### src/rtl/branch_hazard_scoreboard.sv
// Decode-stage hazard unit for branches resolved in ID: tracks in-flight writers
// (EX/MEM/WB), selects per-operand forwarding paths and stalls when a source is not yet ready.
module branch_hazard_scoreboard #(
  parameter int REG_W   = 5,
  parameter int NUM_SRC = 2,
  parameter int CNT_W   = 16
) (
  input  logic                     clk,
  input  logic                     rst_n,
  input  logic                     id_valid,
  input  logic                     id_is_branch,
  input  logic [NUM_SRC*REG_W-1:0] id_src,
  input  logic                     id_regwrite,
  input  logic                     id_memread,
  input  logic [REG_W-1:0]         id_dest,
  input  logic                     id_flush,
  input  logic                     cnt_clr,
  output logic                     stall,
  output logic [2*NUM_SRC-1:0]     fwd_sel,
  output logic [CNT_W-1:0]         stall_cnt
);

  typedef struct packed {
    logic             valid;
    logic [REG_W-1:0] dest;
    logic             is_load;
  } entry_t;

  localparam logic [1:0] SEL_RF  = 2'b00;
  localparam logic [1:0] SEL_MEM = 2'b01;
  localparam logic [1:0] SEL_WB  = 2'b10;

  entry_t                ex_q, mem_q, wb_q;
  entry_t                new_entry;
  logic [NUM_SRC-1:0]    need_stall;
  logic [2*NUM_SRC-1:0]  sel_raw;

  function automatic logic hit(input entry_t e, input logic [REG_W-1:0] src);
    return e.valid && (e.dest == src);
  endfunction

  // A stalled or flushed decode instruction never becomes a writer; r0 is never tracked.
  always_comb begin
    new_entry.valid   = id_valid & id_regwrite & (id_dest != '0) & ~stall & ~id_flush;
    new_entry.dest    = id_dest;
    new_entry.is_load = id_memread;
  end

  always_comb begin
    // NOTE: every output of this block gets a default first, so no path can infer a latch.
    need_stall = '0;
    sel_raw    = '0;
    if (id_valid && id_is_branch) begin
      for (int i = 0; i < NUM_SRC; i++) begin
        // Youngest writer wins: EX before MEM before WB.
        if (hit(ex_q, id_src[i*REG_W +: REG_W])) begin
          need_stall[i] = 1'b1;
        end else if (hit(mem_q, id_src[i*REG_W +: REG_W])) begin
          if (mem_q.is_load) need_stall[i] = 1'b1;
          else               sel_raw[2*i +: 2] = SEL_MEM;
        end else if (hit(wb_q, id_src[i*REG_W +: REG_W])) begin
          sel_raw[2*i +: 2] = SEL_WB;
        end else begin
          sel_raw[2*i +: 2] = SEL_RF;
        end
      end
    end
  end

  always_comb begin
    stall   = |need_stall;
    fwd_sel = stall ? '0 : sel_raw;
  end

  // Stages below ID never stall, so the scoreboard shifts every cycle.
  always_ff @(posedge clk) begin
    // NOTE: sequential state uses non-blocking assignments so all three stages shift in parallel.
    if (!rst_n) begin
      ex_q  <= '0;
      mem_q <= '0;
      wb_q  <= '0;
    end else begin
      ex_q  <= new_entry;
      mem_q <= ex_q;
      wb_q  <= mem_q;
    end
  end

  always_ff @(posedge clk) begin
    if (!rst_n)                                      stall_cnt <= '0;
    else if (cnt_clr)                                stall_cnt <= '0;
    else if (stall && (stall_cnt != {CNT_W{1'b1}})) stall_cnt <= stall_cnt + 1'b1;
  end

endmodule
### config.mk
export PLATFORM = ihp-sg13g2
export DESIGN_NAME = branch_hazard_scoreboard
export DESIGN_NICKNAME = d
export VERILOG_FILES = /design/src/rtl/branch_hazard_scoreboard.sv
export SDC_FILE = /design/constraint.sdc
export NUM_CORES = 1
export LEC_CHECK = 0
export ABC_AREA = 1
export ABC_CLOCK_PERIOD_IN_PS = 2500
export BUFFER_PORTS_ARGS = -buffer_cell sg13g2_buf_4
export CAP_MARGIN = 20
export CORE_UTILIZATION = 52
export DETAILED_ROUTE_END_ITERATION = 10
export GPL_TIMING_DRIVEN = 0
export PLACE_DENSITY = 0.77
export SYNTH_ARGS = -nofsm -noshare
export SYNTH_HDL_FRONTEND = slang
export SYNTH_SLANG_ARGS = --single-unit
### constraint.sdc
create_clock -name clk -period 2.5 [get_ports clk]
set_input_delay 0.25 -clock clk [delete_from_list [all_inputs] [get_ports clk]]
set_output_delay 0.25 -clock clk [all_outputs]
set_load 0.02 [all_outputs]
### ihp-sg13g2_excerpts/config.mk
# Some lines of ihp-sg13g2/config.mk
# A value set with ?= is a default, which the design's own settings replace.
export DONT_USE_CELLS += \
sg13g2_lgcp_1 \
sg13g2_sighold \
sg13g2_slgcp_1 \
sg13g2_dfrbp_2
export IO_PLACER_V ?= Metal2
export IO_PLACER_H ?= Metal3
export CORE_MARGIN ?= 17.5
export PLACE_DENSITY ?= 0.65
export MIN_ROUTING_LAYER    ?= Metal2
export MAX_ROUTING_LAYER    ?= Metal5
### ihp-sg13g2_excerpts/tech.lef
# Some lines of ihp-sg13g2/lef/sg13g2_tech.lef
LAYER Metal1
  TYPE ROUTING ;
  DIRECTION HORIZONTAL ;
  PITCH 0.42 ;
  WIDTH 0.16 ;
END Metal1
LAYER Metal2
  TYPE ROUTING ;
  DIRECTION VERTICAL ;
  PITCH 0.48 ;
  WIDTH 0.20 ;
END Metal2
LAYER Metal3
  TYPE ROUTING ;
  DIRECTION HORIZONTAL ;
  PITCH 0.42 ;
  WIDTH 0.20 ;
END Metal3
LAYER Metal4
  TYPE ROUTING ;
  DIRECTION VERTICAL ;
  PITCH 0.48 ;
  WIDTH 0.20 ;
END Metal4
LAYER Metal5
  TYPE ROUTING ;
  DIRECTION HORIZONTAL ;
  PITCH 0.42 ;
  WIDTH 0.20 ;
END Metal5
# Some lines of ihp-sg13g2/lef/sg13g2_stdcell.lef
SITE CoreSite
  CLASS CORE ;
  SIZE 0.48 BY 3.78 ;
END CoreSite
### ihp-sg13g2_excerpts/setRC.tcl
# Some lines of ihp-sg13g2/setRC.tcl
# Resistance in kohm and capacitance in pF, per um of wire. Final timing uses extracted values instead.
set_layer_rc -layer Metal2 -resistance 2.53519E-03 -capacitance 1.69121E-04
set_layer_rc -layer Metal3 -resistance 1.54329E-03 -capacitance 1.82832E-04
set_layer_rc -layer Metal4 -resistance 6.31424E-04 -capacitance 1.66454E-04
set_layer_rc -layer Metal5 -resistance 6.84051E-04 -capacitance 8.57431E-05
set_wire_rc -signal -resistance 2.07259E-03 -capacitance 1.73072E-04
set_wire_rc -clock -resistance 2.48603E-03 -capacitance 1.44812E-04
### ihp-sg13g2_excerpts/cells.lib
/* Parts of the Liberty data used for synthesis and timing (excerpt, values as in the source).
   Cells: for some kinds of gate, the type with the most instances after synthesis of the first run.
   Some cells of the worst setup path after layout of the first run are included. Some of that
   path's arcs have their delay table, with only the index points near the path's slews and loads.
   The other tables are samples, cut to their first index points. Everything else is left out. */
/* ihp-sg13g2/lib/sg13g2_stdcell_typ_1p20V_25C.lib */
library (sg13g2_stdcell_typ_1p20V_25C) {
  delay_model : table_lookup;
  capacitive_load_unit (1,pf);
  leakage_power_unit : "1pW";
  time_unit : "1ns";
  voltage_unit : "1V";
  nom_temperature : 25;
  nom_voltage : 1.2;
  operating_conditions (sg13g2_stdcell_typ_1p20V_25C) {
    process : 1;
    temperature : 25;
    voltage : 1.2;
  }
  power_lut_template (POWER_7x7ds1) {
    variable_1 : input_transition_time;
    variable_2 : total_output_net_capacitance;
  }
  lu_table_template (TIMING_DELAY_7x7ds1) {
    variable_1 : input_net_transition;
    variable_2 : total_output_net_capacitance;
  }
  power_lut_template (passive_POWER_7x1ds1) {
    variable_1 : input_transition_time;
  }
  cell (sg13g2_buf_1) {
    area : 7.2576;
    pin (X) {
      direction : "output";
      function : "A";
      max_capacitance : 0.3;
      timing () {
        related_pin : "A";
        timing_sense : positive_unate;
        timing_type : combinational;
        cell_fall (TIMING_DELAY_7x7ds1) {
          index_1 ("0.0186, 0.0966");
          index_2 ("0.0234, 0.039, 0.0648");
          values ( \
            "0.107891, 0.142774, 0.200168", \
            "0.142136, 0.177085, 0.234525" \
          );
        }
      }
    }
    pin (A) {
      direction : "input";
      capacitance : 0.00226339;
    }
  }
  cell (sg13g2_dfrbpq_1) {
    area : 48.9888;
    cell_leakage_power : 510.516;
    pin (Q) {
      direction : "output";
      function : "IQ";
      max_capacitance : 0.3;
    }
    pin (CLK) {
      direction : "input";
      capacitance : 0.00276968;
      internal_power () {
        rise_power (passive_POWER_7x1ds1) {
          index_1 ("0.0186, 0.0966");
          values ( \
            "0.0110468, 0.0106605" \
          );
        }
      }
    }
    pin (D) {
      direction : "input";
      capacitance : 0.00141962;
    }
    pin (RESET_B) {
      direction : "input";
      capacitance : 0.00508666;
    }
    ff (IQ,IQN) {
      clear : "RESET_B'";
      clocked_on : "CLK";
      next_state : "D";
    }
  }
  cell (sg13g2_inv_1) {
    area : 5.4432;
    cell_leakage_power : 63.0032;
    pin (Y) {
      direction : "output";
      function : "!(A)";
      max_capacitance : 0.3;
    }
    pin (A) {
      direction : "input";
      capacitance : 0.00286745;
    }
  }
  cell (sg13g2_inv_4) {
    area : 10.8864;
    pin (Y) {
      direction : "output";
      function : "!(A)";
      max_capacitance : 1.2;
      timing () {
        related_pin : "A";
        timing_sense : negative_unate;
        timing_type : combinational;
        cell_fall (TIMING_DELAY_7x7ds1) {
          index_1 ("0.0186, 0.0966, 0.174");
          index_2 ("0.001, 0.0936, 0.156");
          values ( \
            "0.0162646, 0.0721143, 0.106943", \
            "0.0319803, 0.117677, 0.155566", \
            "0.0399339, 0.151627, 0.196367" \
          );
        }
      }
    }
    pin (A) {
      direction : "input";
      capacitance : 0.0112211;
    }
  }
  cell (sg13g2_nand2_1) {
    area : 7.2576;
    cell_leakage_power : 81.2456;
    pin (Y) {
      direction : "output";
      function : "!(A*B)";
      max_capacitance : 0.3;
      internal_power () {
        related_pin : "B";
        rise_power (POWER_7x7ds1) {
          index_1 ("0.0186, 0.0966, 0.174");
          index_2 ("0.001, 0.0234, 0.039");
          values ( \
            "0.00191815, 0.00206323, 0.00203896", \
            "0.00176814, 0.00192937, 0.00193448", \
            "0.00188254, 0.00186873, 0.00190522" \
          );
        }
      }
    }
    pin (A) {
      direction : "input";
      capacitance : 0.00288593;
    }
    pin (B) {
      direction : "input";
      capacitance : 0.00297812;
    }
  }
  cell (sg13g2_nand2_2) {
    area : 10.8864;
    pin (Y) {
      direction : "output";
      function : "!(A*B)";
      max_capacitance : 0.6;
      timing () {
        related_pin : "A";
        timing_sense : negative_unate;
        timing_type : combinational;
        cell_rise (TIMING_DELAY_7x7ds1) {
          index_1 ("0.0186, 0.0966");
          index_2 ("0.001, 0.0468");
          values ( \
            "0.0204448, 0.0866931", \
            "0.0389719, 0.129352" \
          );
        }
      }
    }
    pin (A) {
      direction : "input";
      capacitance : 0.00559162;
    }
    pin (B) {
      direction : "input";
      capacitance : 0.00571313;
    }
  }
  cell (sg13g2_nor2_1) {
    area : 7.2576;
    pin (Y) {
      direction : "output";
      function : "!(A+B)";
      max_capacitance : 0.3;
      timing () {
        related_pin : "B";
        timing_sense : negative_unate;
        timing_type : combinational;
        cell_rise (TIMING_DELAY_7x7ds1) {
          index_1 ("0.0966, 0.174");
          index_2 ("0.001, 0.0234");
          values ( \
            "0.0583183, 0.203188", \
            "0.0706742, 0.236449" \
          );
        }
      }
    }
    pin (A) {
      direction : "input";
      capacitance : 0.00304068;
    }
    pin (B) {
      direction : "input";
      capacitance : 0.00291906;
    }
  }
}
# [Word-level counts from Yosys, hierarchy flattened]
# Cells that the tools add are included.
[classes] addsub=1 n_eq_ne=7 mux=15 bitwise_logic=7 reduce_logical=11
[ops] cell="$eq 5x5->1" n=6
[ops] cell="$add 16x1->16 const B" n=1
[ops] cell="$ne 16x16->1 const B" n=1
[ops] cell="$mux 2" n=7
[ops] cell="$logic_and 1x1->1" n=8
[ops] cell="$mux 4" n=2
[ops] cell="$mux 1" n=6
[ops] cell="$reduce_bool 5->1" n=1
[ops] cell="$and 1x1->1" n=4
[ops] cell="$reduce_or 2->1" n=2
[ops] cell="$not 1->1" n=3
[totals] elab_cells=50 inputBits=23 reg_bits=36 output_inout_bits=21

# [Longest topological paths before layout]
# Gate-level depths: netlist of the first run.
[depth] word_depth=9 depth_mapped=12 ltp_nobuf=12

# [Least setup slack after synthesis of the first run]
# No wires, ideal clock.
[synth_timing] kind="register to register" from="register stall_cnt[0]" to="register stall_cnt[9]" arrival_time_ns=1.565 setup_ns=0.119 path_stages_with_launch=13 required_time_ns=2.381 setup_slack_ns=0.816 path_buffers=1 cell_sequence="dfrbpq_1 -> nand2_2 -> nor3_2 -> nand4_1 -> nor3_2 -> nand4_1 -> nor3_2 -> nand3_1 -> buf_4 -> nand2_2 -> inv_4 -> nor2_1 -> nor2_1"
[synth_between] elab_chain_cells=2
[synth_lines] element="start: declaration" line="20" text="output logic [CNT_W-1:0] stall_cnt"
[synth_lines] element="start signal: assignment" line="92" text="else if (stall && (stall_cnt != {CNT_W{1'b1}})) stall_cnt <= stall_cnt + 1'b1;"
[synth_lines] element="parallel branches: the longest is 2 deep, another holds $add 16x1->16"
# Several ways; the timed one is not identified.
# A chain may end at the register's enable or synchronous reset.

# [Final worst setup path of the first run]
[layout_timing] from="register stall_cnt[1]" to="register stall_cnt[9]"
# The elaborated chain is that of the path after synthesis.

# [Cells and area after synthesis of the first run, for the excerpt's cell types]
[synth_cells_by_type] cell="nand2_1" n=49 total_area_um2=355.6
[synth_cells_by_type] cell="inv_1" n=38 total_area_um2=206.8
[synth_cells_by_type] cell="dfrbpq_1" n=36 total_area_um2=1763.6
[synth_cells_by_type] cell="nor2_1" n=30 total_area_um2=217.7
[synth_cells_by_type] cell="buf_1" n=3 total_area_um2=21.8
[synth_cells_by_type] cell="nand2_2" n=2 total_area_um2=21.8
[synth_cells_by_type] cell="inv_4" n=1 total_area_um2=10.9
[synth_cells_by_type] cell="types not in the excerpt (19)" n=101 total_area_um2=1177.5
[synth_cells_by_type] cell="total" n=260 total_area_um2=3775.7

# [Slew, load and delay along the final worst setup path of the first run]
# With extracted wires. A load is pins plus wire; the timer also models wire resistance, so a delay can differ from the table's value at that load.
[layout_launch] kind="register to register" launch_clk_at_ns=0.2149
[layout_path_arcs] cell="dfrbpq_1" pins="CLK -> Q" edges="rise -> rise" wire_delay_in_ns=0.0000 input_slew_ns=0.0414 fanout=4 load_cap_pF=0.0261 cell_delay_ns=0.2399 out_arrival_ns=0.4548
[layout_path_arcs] cell="nand2_2" pins="B -> Y" edges="rise -> fall" wire_delay_in_ns=0.0003 input_slew_ns=0.1116 fanout=3 load_cap_pF=0.0171 cell_delay_ns=0.1008 out_arrival_ns=0.5559
[layout_path_arcs] cell="nor3_2" pins="C -> Y" edges="fall -> rise" wire_delay_in_ns=0.0002 input_slew_ns=0.0741 fanout=4 load_cap_pF=0.0203 cell_delay_ns=0.1518 out_arrival_ns=0.7079
[layout_path_arcs] cell="nand4_1" pins="A -> Y" edges="rise -> fall" wire_delay_in_ns=0.0002 input_slew_ns=0.1607 fanout=3 load_cap_pF=0.0191 cell_delay_ns=0.2591 out_arrival_ns=0.9671
[layout_path_arcs] cell="nor3_2" pins="C -> Y" edges="fall -> rise" wire_delay_in_ns=0.0003 input_slew_ns=0.2478 fanout=5 load_cap_pF=0.0228 cell_delay_ns=0.2111 out_arrival_ns=1.1785
[layout_path_arcs] cell="nand4_1" pins="A -> Y" edges="rise -> fall" wire_delay_in_ns=0.0004 input_slew_ns=0.1977 fanout=3 load_cap_pF=0.0178 cell_delay_ns=0.2598 out_arrival_ns=1.4388
[layout_path_arcs] cell="nor3_2" pins="C -> Y" edges="fall -> rise" wire_delay_in_ns=0.0002 input_slew_ns=0.2399 fanout=3 load_cap_pF=0.0136 cell_delay_ns=0.1598 out_arrival_ns=1.5988
[layout_path_arcs] cell="nand3_1" pins="A -> Y" edges="rise -> fall" wire_delay_in_ns=0.0002 input_slew_ns=0.1438 fanout=1 load_cap_pF=0.0050 cell_delay_ns=0.1078 out_arrival_ns=1.7068
[layout_path_arcs] cell="buf_4" pins="A -> X" edges="fall -> fall" wire_delay_in_ns=0.0000 input_slew_ns=0.0834 fanout=6 load_cap_pF=0.0336 cell_delay_ns=0.1163 out_arrival_ns=1.8232
[layout_path_arcs] cell="nand2_2" pins="A -> Y" edges="fall -> rise" wire_delay_in_ns=0.0002 input_slew_ns=0.0406 fanout=5 load_cap_pF=0.0353 cell_delay_ns=0.0800 out_arrival_ns=1.9034
[layout_path_arcs] cell="inv_4" pins="A -> Y" edges="rise -> fall" wire_delay_in_ns=0.0004 input_slew_ns=0.0862 fanout=3 load_cap_pF=0.0127 cell_delay_ns=0.0401 out_arrival_ns=1.9439
[layout_path_arcs] cell="buf_1" pins="A -> X" edges="fall -> fall" wire_delay_in_ns=0.0001 input_slew_ns=0.0264 fanout=8 load_cap_pF=0.0465 cell_delay_ns=0.1626 out_arrival_ns=2.1067
[layout_path_arcs] cell="nor2_1" pins="B -> Y" edges="fall -> rise" wire_delay_in_ns=0.0003 input_slew_ns=0.1483 fanout=1 load_cap_pF=0.0038 cell_delay_ns=0.0866 out_arrival_ns=2.1936
[layout_path_arcs] cell="nor2_1" pins="A -> Y" edges="rise -> fall" wire_delay_in_ns=0.0000 input_slew_ns=0.0714 fanout=1 load_cap_pF=0.0029 cell_delay_ns=0.0485 out_arrival_ns=2.2421
[layout_path_end] arrival_time_ns=2.2421 required_time_ns=2.6036 setup_slack_ns=0.3615

==> results of run 1 <==
[final cells by class]
cell class	instances	area, µm²
buffer	7	88.91
clock buffer	9	130.6
clock inverter	4	21.77
fill	361	2168
inverter	40	225.0
multi-input combinational	176	1691
sequential	36	1764
tie	36	261.3
timing repair buffer	50	675.0
[worst max-delay path, cell delays in order, from the launching register on]
cell and delay (ns):
dfrbpq_1 0.24, nand2_2 0.10, nor3_2 0.15, nand4_1 0.26
nor3_2 0.21, nand4_1 0.26, nor3_2 0.16, nand3_1 0.11
buf_4 0.12, nand2_2 0.08, inv_4 0.04, buf_1 0.16
nor2_1 0.09, nor2_1 0.05
[synthesized netlist by cell type, drive strengths merged]
master | number | share of area
nor3 | 4 | 0.015
nor2b | 4 | 0.011
xor2 | 6 | 0.023
tiehi | 1 | 0.0019
nand2b | 3 | 0.0072
a21oi | 10 | 0.024
inv | 40 | 0.060
dfrbpq | 36 | 0.47
o21ai | 5 | 0.012
nand3 | 18 | 0.043
buf | 7 | 0.024
nor2 | 33 | 0.066
a221oi | 1 | 0.0038
a22oi | 1 | 0.0029
xnor2 | 25 | 0.096
nand2 | 51 | 0.10
nand4 | 7 | 0.020
nor4 | 8 | 0.023
[logic make-up after synthesis]
family | count (synthesis)
buffers and inverters | 47
AND/OR/NAND/NOR | 128
other | 1
AO/OA/AOI/OAI | 17
flip-flops | 36
XOR/XNOR | 31
[through the flow]
| stage | instances | hold WS (ns) |
|---|---|---|
| 2_1_floorplan | 295 | 0.2412 |
| 3_3_place_gp | 338 | 0.2450 |
| 3_5_place_dp | 345 | 0.2571 |
| 4_1_cts | 358 | 0.1654 |
| 5_1_grt | 358 | 0.1586 |
| 6_report | 358 | 0.1765 |
[per-layer routing]
layer	global-route usage	share of wire
Metal2	0.1719	0.55
Metal3	0.1078	0.44
Metal4	0	0.015
Metal5	0	0
[where the power goes]
group          internal, mW  switching (mW)
logic                0.0356          0.0359
registers             0.790         0.00669
clock network         0.137           0.137
[final timing paths]
kind | slack (ns) | to
setup reg to reg | 0.36 | stall_cnt[9]$_SDFFE_PP0P_
hold / removal | 0.18 | ex_q[5]$_SDFF_PN0_
setup / recovery | 0.36 | stall_cnt[9]$_SDFFE_PP0P_
hold reg to reg | 0.26 | mem_q[0]$_SDFF_PN0_
[sequential cells by signal, summed over array words and instances, names as in the netlist]
register,cells
stall_cnt,16
ex_q,7
mem_q,7
wb_q,6
==> metrics, run 1 <==
max-fanout violation count=0; Tot Pwr=1.142 mW; WL Metal4=98 µm; hold_sp=id_dest[4]; gr ovfl total=0; RSZ-0062 raised after global routing=no; Hold Fails Final Rpt=0; Worst setup startpoint=stall_cnt[1]$_SDFFE_PP0P_; CTS sink count=36; worst reg-to-reg path cell count=13; Leakage=160.0 nW; upper clock frequency limit=467.6 MHz; CTS tree=done; drt drc=0; multiplexer share of the synthesized area=0; Final TNS setup=0 ns; Netlist cell types=26; via count=1,753; number of buffers on the longest clock path=2; worst-path maximum fanout=8; pin count of the biggest net entering global routing=9; Clock Latency Late Sink=0.22 ns; antenna violations before repair=0; Slew @ Worst Pin=0.2478 ns; minimum clock period=2.139 ns; Arr. time, crit path=2.24 ns; Post-Route WL=6616 µm; Hold-fix buffers, CTS=0; worst vdd ir=0.001973 V; n_taps=0; share of layout cells above drive strength 1=0.1872; Setup WS post-layout=0.3615 ns; CTS H-tree lvls=3; first-pass GRT wire length=10,870 µm; # nets final=379; Setup Crit Path Kind=reg2reg; core area=7025 µm²; drt via density=4.897; Rows=22; register area share after synthesis=0.4671; io pins=44; Final Cell Area=4857 µm²; Pwr Density=235.1 nW/µm²; Inserted Diodes=0; detailed placement HPWL=5475 µm; Cell Area, Placed=4705 µm²; IO buf count=43; Setup WS pre-CTS=0.3546 ns; main combinational cell family by area after synthesis=simple AND/OR/NAND/NOR gates; Synthesis Warnings=1; compound-cell area share of the yosys netlist=0.04276; drt wl/cell=18.48 µm; Routed Antenna Nets=0; Die X=120.2 µm; Rel. slew slack=0.9012; drt first-iter violations=40; Metal2 WL=3632 µm; reg-to-reg critical path startpoint=stall_cnt[1]$_SDFFE_PP0P_; Avg Cell Area, Syn=14.52 µm²; Die H=120.2 µm; final core utilization=0.6914; Root Driver=buf_4; Worst Hold Class=in2reg; CP startpoint kind=flip-flop; CTS buffer count=9; Starting Density=0.5374; CP required=2.60 ns; Clock transition at path regs=0.04 ns; Final period util=0.8554; synthesized cell area=3776 µm²; Die ar.=14,450 µm²; Max Cap Violations=0; Syn Inst Count=260; post-synthesis xor/xnor area fraction=0.1192; most common cell after layout, fill and taps aside=buf_4; most frequent cells in the layout=buf_4, nand2_1, inv_1; Slew Viols, Final=0; Layout area overhead=28.64%; Layout Skew=0.004705 ns; synthesis-stage register bit count=36; setup violators final=0; total global-route track usage=0.06804; PostCTS Resize Cnt=0; DR WL Metal3=2885 µm; Setup Buffers After CTS=0; area fraction in and, or, nand and nor cells after synthesis=0.2859; vias in the first global route=1,826; Hold Path Stages=3; drt pass-1 iters=4; status=finished, final reports clean; Critical Path End Type=flip-flop; Placer Congestion=0.4957
Power figures use the tool's default switching activity.
==> inputs of run 2 (changes only) <==
- CORE_UTILIZATION: 52 -> 60
- PLACE_DENSITY: 0.77 -> 0.87
==> run 2 against run 1 <==
Compared with the run above:
- via count grew 1.5%
- die area fell by 9.5%
- sequential share of layout area unchanged
- combinational power barely moved
- register-to-register slack better by 0.04 ns
- largest power group unchanged
- total power hardly changed
- highest routed layer is now Metal5
- cell count stayed put
- maximum frequency increased by 2.1%
- global-route usage grew 0.99 points
- routed wire length is 0.12% higher
- flip-flop and latch count unchanged
- count of clock-buffer cells in the layout stayed put
==> metrics, run 2 (synthesized netlist as in run 1, its figures left out) <==
drt first-iter violations=88; Die X=114.3 µm; CTS buffer count=9; Critical Path End Type=flip-flop; status=finished, final reports clean; RSZ-0062 raised after global routing=no; hold_sp=id_dest[1]; max-fanout violation count=0; drt drc=0; GR Layer Usage Metal4=0; Clock transition at path regs=0.04 ns; number of buffers on the longest clock path=2; Most flops, register=stall_cnt; Max Cap Violations=0; Rows=20; max FFs per register=16; via count=1,779; CTS H-tree lvls=3; Post-Route WL=6624 µm; worst vdd ir=0.001466 V; Slew Viols, Final=0; Worst Hold Class=in2reg; total global-route track usage=0.07790; Root Driver=buf_4; Final Cell Area=4857 µm²; most frequent cells in the layout=buf_4, nand2_1, inv_1; Pwr Density=234.9 nW/µm²; Placer Congestion=0.5138; top flop regs=stall_cnt: 16 flops, ex_q: 7 flops, mem_q: 7 flops; Layout Skew=0.006245 ns; upper clock frequency limit=477.4 MHz; Hold Fails Final Rpt=0; gr ovfl total=0; IO buf count=43; Hold-fix buffers, CTS=0; vias in the first global route=1,868; worst-path maximum fanout=8; Setup Crit Path Kind=reg2reg; Setup Buffers After CTS=0; pin count of the biggest net entering global routing=9; core area=5951 µm²; detailed placement HPWL=5362 µm; drt wl/cell=18.50 µm; CP startpoint kind=flip-flop; Leakage=99.51 nW; Final period util=0.8379; Worst setup startpoint=stall_cnt[0]$_SDFFE_PP0P_; PostCTS Resize Cnt=0; CTS tree=done; first-pass GRT wire length=10,860 µm; # nets final=379; global routing usage on Metal3=0.1222; setup violators final=0; reg-to-reg critical path startpoint=stall_cnt[0]$_SDFFE_PP0P_; io pins=44; Cell Area, Placed=4705 µm²; Die H=114.3 µm; Die ar.=13,070 µm²; grt Metal2 use=0.1984; GR peak layer=Metal2; CTS sink count=36; drt via density=4.969; minimum clock period=2.095 ns; Clock Latency Late Sink=0.23 ns; Starting Density=0.6345; Final TNS setup=0 ns; Routed Antenna Nets=0; Rel. slew slack=0.9078; most common cell after layout, fill and taps aside=buf_4; CP required=2.61 ns; antenna violations before repair=0; Arr. time, crit path=2.20 ns; drt pass-1 iters=4; Inserted Diodes=0; share of layout cells above drive strength 1=0.1872; n_taps=0; Slew @ Worst Pin=0.2313 ns; Layout area overhead=28.64%
[run 2: cell counts in the layout (fill, tap and decap cells not counted)]
No cell type changed its count.
[run 2: layer usage]
metal	wire length, µm	part of all wire
Metal3	2968	0.45
Metal2	3514	0.53
Metal5	17	0.0026
Metal4	124	0.019
[run 2: cell type report]
cell class / instances / area (µm²)
fillers: 245 / 1094
repair buffers: 50 / 675.0
inverters: 40 / 225.0
tie cells: 36 / 261.3
flip-flops and latches: 36 / 1764
clock inverters: 4 / 21.77
multi-input cells: 176 / 1691
clock buffers: 9 / 130.6
plain buffers: 7 / 88.91
[run 2: per-stage QoR]
stage	worst slack, ns	instances	util	hold slack (ns)	total power [mW]
after floorplan	0.8160	295	-	0.2412	0.8418
after global placement	0.6506	338	0.7820	0.2455	0.8731
after detailed placement	0.4118	345	0.7905	0.2459	0.8757
after CTS	0.4002	358	0.8162	0.1528	1.146
after global routing	0.1501	358	0.8162	0.1395	1.181
final	0.4052	358	0.8162	0.1650	1.141
[run 2: power by group]
part / switching [mW] / internal, mW / total (mW)
logic: 0.0362 / 0.0356 / 0.0718
clock network: 0.136 / 0.137 / 0.273
registers: 0.00641 / 0.790 / 0.796
[run 2: worst max-delay path, stage by stage (launching register included)]
cell and delay, ns:
dfrbpq_1 0.25, nand2_2 0.09, nor3_2 0.14, nand4_1 0.24, nor3_2 0.21, nand4_1 0.24
nor3_2 0.15, nand3_1 0.10, buf_4 0.11, nand2_2 0.08, inv_4 0.04, buf_1 0.15
nor2_1 0.10, nor2_1 0.06
[run 2: path summary, 6_finish.rpt]
path / end / slack, ns / cells past startpoint
hold / removal: ex_q[2]$_SDFF_PN0_ / 0.17 / 3
hold reg to reg: mem_q[0]$_SDFF_PN0_ / 0.25 / 2
setup reg to reg: stall_cnt[9]$_SDFFE_PP0P_ / 0.41 / 13
setup / recovery: stall_cnt[9]$_SDFFE_PP0P_ / 0.41 / 13
==> inputs of run 3 (changes only) <==
- ABC_CLOCK_PERIOD_IN_PS: 2500 -> 1850
- CORE_UTILIZATION: 60 -> 50
- PLACE_DENSITY: 0.87 -> 0.77
- clock period: 2.5 -> 1.85 ns (I/O delays scaled with it)
==> run 3 against run 2 <==
Compared with the run above:
- cell count up 3.9%
- cell area up 2.9%
- sequential share of layout area down 0.94 points
- clock skew down 0.0019 ns
- routed wire length up 7.0%
- via count up 1.9%
- global-route usage down 0.77 points
- highest routed layer is now Metal4
- critical endpoint is now stall_cnt[4]$_SDFFE_PP0P_
- total power up 35%
- register-to-register slack worse by 0.24 ns
==> metrics, run 3 (synthesized netlist as in run 1, its figures left out) <==
status=finished, final reports clean; Clock transition at path regs=0.04 ns; Worst setup startpoint=stall_cnt[0]$_SDFFE_PP0P_; CP startpoint kind=flip-flop; minimum clock period=1.686 ns; Placer Congestion=0.4692; Inserted Diodes=0; vias in the first global route=1,863; Critical Path, Cell by Cell=nand2_2 -> nor3_2 -> nand4_1 -> nor3_2 -> nand4_1 -> nor3_2 -> nand3_1 -> buf_4 -> buf_8 -> buf_4 -> nand3_1 -> nand2_1 -> nor2_1; pin count of the biggest net entering global routing=9; Die H=121.9 µm; io pins=44; reg-to-reg critical path startpoint=stall_cnt[0]$_SDFFE_PP0P_; Leakage=160.3 nW; Hold Fails Final Rpt=0; via count=1,812; R2R Path End=stall_cnt[4]$_SDFFE_PP0P_; Placed Cells=345; Pwr Density=307.9 nW/µm²; Critical Path End Type=flip-flop; Final period util=0.9113; Rel. slew slack=0.9206; top flop regs=stall_cnt: 16 flops, ex_q: 7 flops, mem_q: 7 flops; most frequent cells in the layout=buf_4, nand2_1, inv_1; worst-path maximum fanout=8; drt pass-1 iters=4; final core utilization=0.6955; drt drc=0; Slew Viols, Final=0; most common cell after layout, fill and taps aside=buf_4; slowest cell delay on critical path=0.22 ns; CP max stage cell=dfrbpq_2; Hold Path Stages=3; max-fanout violation count=0; Layout area overhead=32.34%; Starting Density=0.5255; Rows=22; Slew @ Worst Pin=0.1991 ns; Reg2Reg Setup Slack=0.16 ns; CTS H-tree lvls=3; share of layout cells above drive strength 1=0.1989; Die X=121.9 µm; critical path's most frequent cell=nor3_2; max FFs per register=16; total global-route track usage=0.07022; IO buf count=43; setup violators final=0; first-pass GRT wire length=11,400 µm; detailed placement HPWL=5650 µm; Post-Layout Cell Count=372; Die ar.=14,860 µm²; Most flops, register=stall_cnt; Routed Antenna Nets=0; Hold-fix buffers, CTS=0; upper clock frequency limit=593.2 MHz; Arr. time, crit path=1.78 ns; Setup WS post-layout=0.1641 ns; drt first-iter violations=82; Clock Latency Late Sink=0.22 ns; Post-Route WL=7090 µm; drt via density=4.871; worst vdd ir=0.002401 V; Root Driver=buf_4; Worst Hold Class=in2reg; number of buffers on the longest clock path=2; CTS tree=done; # nets final=393; CP required=1.94 ns; Setup Crit Path Kind=reg2reg; gr ovfl total=0; worst reg-to-reg path cell count=13; CTS sink count=36; Worst path depth=13; Setup WS pre-CTS=-0.2588 ns; Tot Pwr=1.539 mW; Top delay family on crit path=simple AND/OR/NAND/NOR gates; antenna violations before repair=0; CTS buffer count=9; n_taps=0; Critical Path End=stall_cnt[4]$_SDFFE_PP0P_; WHS=0.1090 ns; drt wl/cell=19.06 µm; core area=7185 µm²; Layout Skew=0.004301 ns; Max Cap Violations=0; Buf+Inv Stages, Crit Path=3; RSZ-0062 raised after global routing=no
-- run 3: changes by cell type in the layout (fill, tap and decap cells not counted), sizes merged --
cell / delta
buf: +14
-- run 3: worst min-delay path by stage --
stage                          endpoint                from  slack [ns]
floorplan           mem_q[0]$_SDFF_PN0_  ex_q[0]$_SDFF_PN0_        0.24
global placement    mem_q[0]$_SDFF_PN0_  ex_q[0]$_SDFF_PN0_        0.24
detailed placement  mem_q[0]$_SDFF_PN0_  ex_q[0]$_SDFF_PN0_        0.25
CTS                  ex_q[0]$_SDFF_PN0_          id_memread         0.1
global route         ex_q[2]$_SDFF_PN0_          id_dest[1]        0.08
finish               ex_q[0]$_SDFF_PN0_          id_memread        0.11
-- run 3: area by class of cell --
cell class                      instances  area (µm²)
Timing Repair Buffer                   64       798.3
Multi-Input combinational cell        176        1702
Tie cell                               36       261.3
Sequential cell                        36        1767
Clock buffer                            9       130.6
Inverter                               40       225.0
Buffer                                  7       90.72
Clock inverter                          4       21.77
Fill cell                             374        2188
-- run 3: what timing repair did --
| item | in CTS | in global routing |
|---|---|---|
| resized for setup | 3 | 7 |
| cloned | 0 | 0 |
| pin swaps | 4 | 6 |
| setup buffers | 5 | 9 |
| endpoints found under the setup margin | 16 | 12 |
-- run 3: metal layers --
metal,GRT usage,share of wire,routed length (µm)
Metal2,0.1826,0.56,3976
Metal3,0.1072,0.42,2989
Metal4,0,0.017,123
Metal5,0,0,0
-- run 3: tightest hold or removal path, stage by stage --
cell     delay, ns
buf_4         0.06
nand2_1       0.03
inv_1         0.02
-- run 3: metrics by stage --
step / cell area (µm²) / TNS (ns)
floorplan: 4030 / 0
global placement: 4654 / 0
detailed placement: 4705 / -2.434
CTS: 4899 / 0
global route: 4997 / 0
finish: 4997 / 0
-- run 3: power breakdown --
part	switching, mW	internal [mW]
Clock	0.179	0.185
Sequential	0.00878	1.07
Combinational	0.0502	0.0482
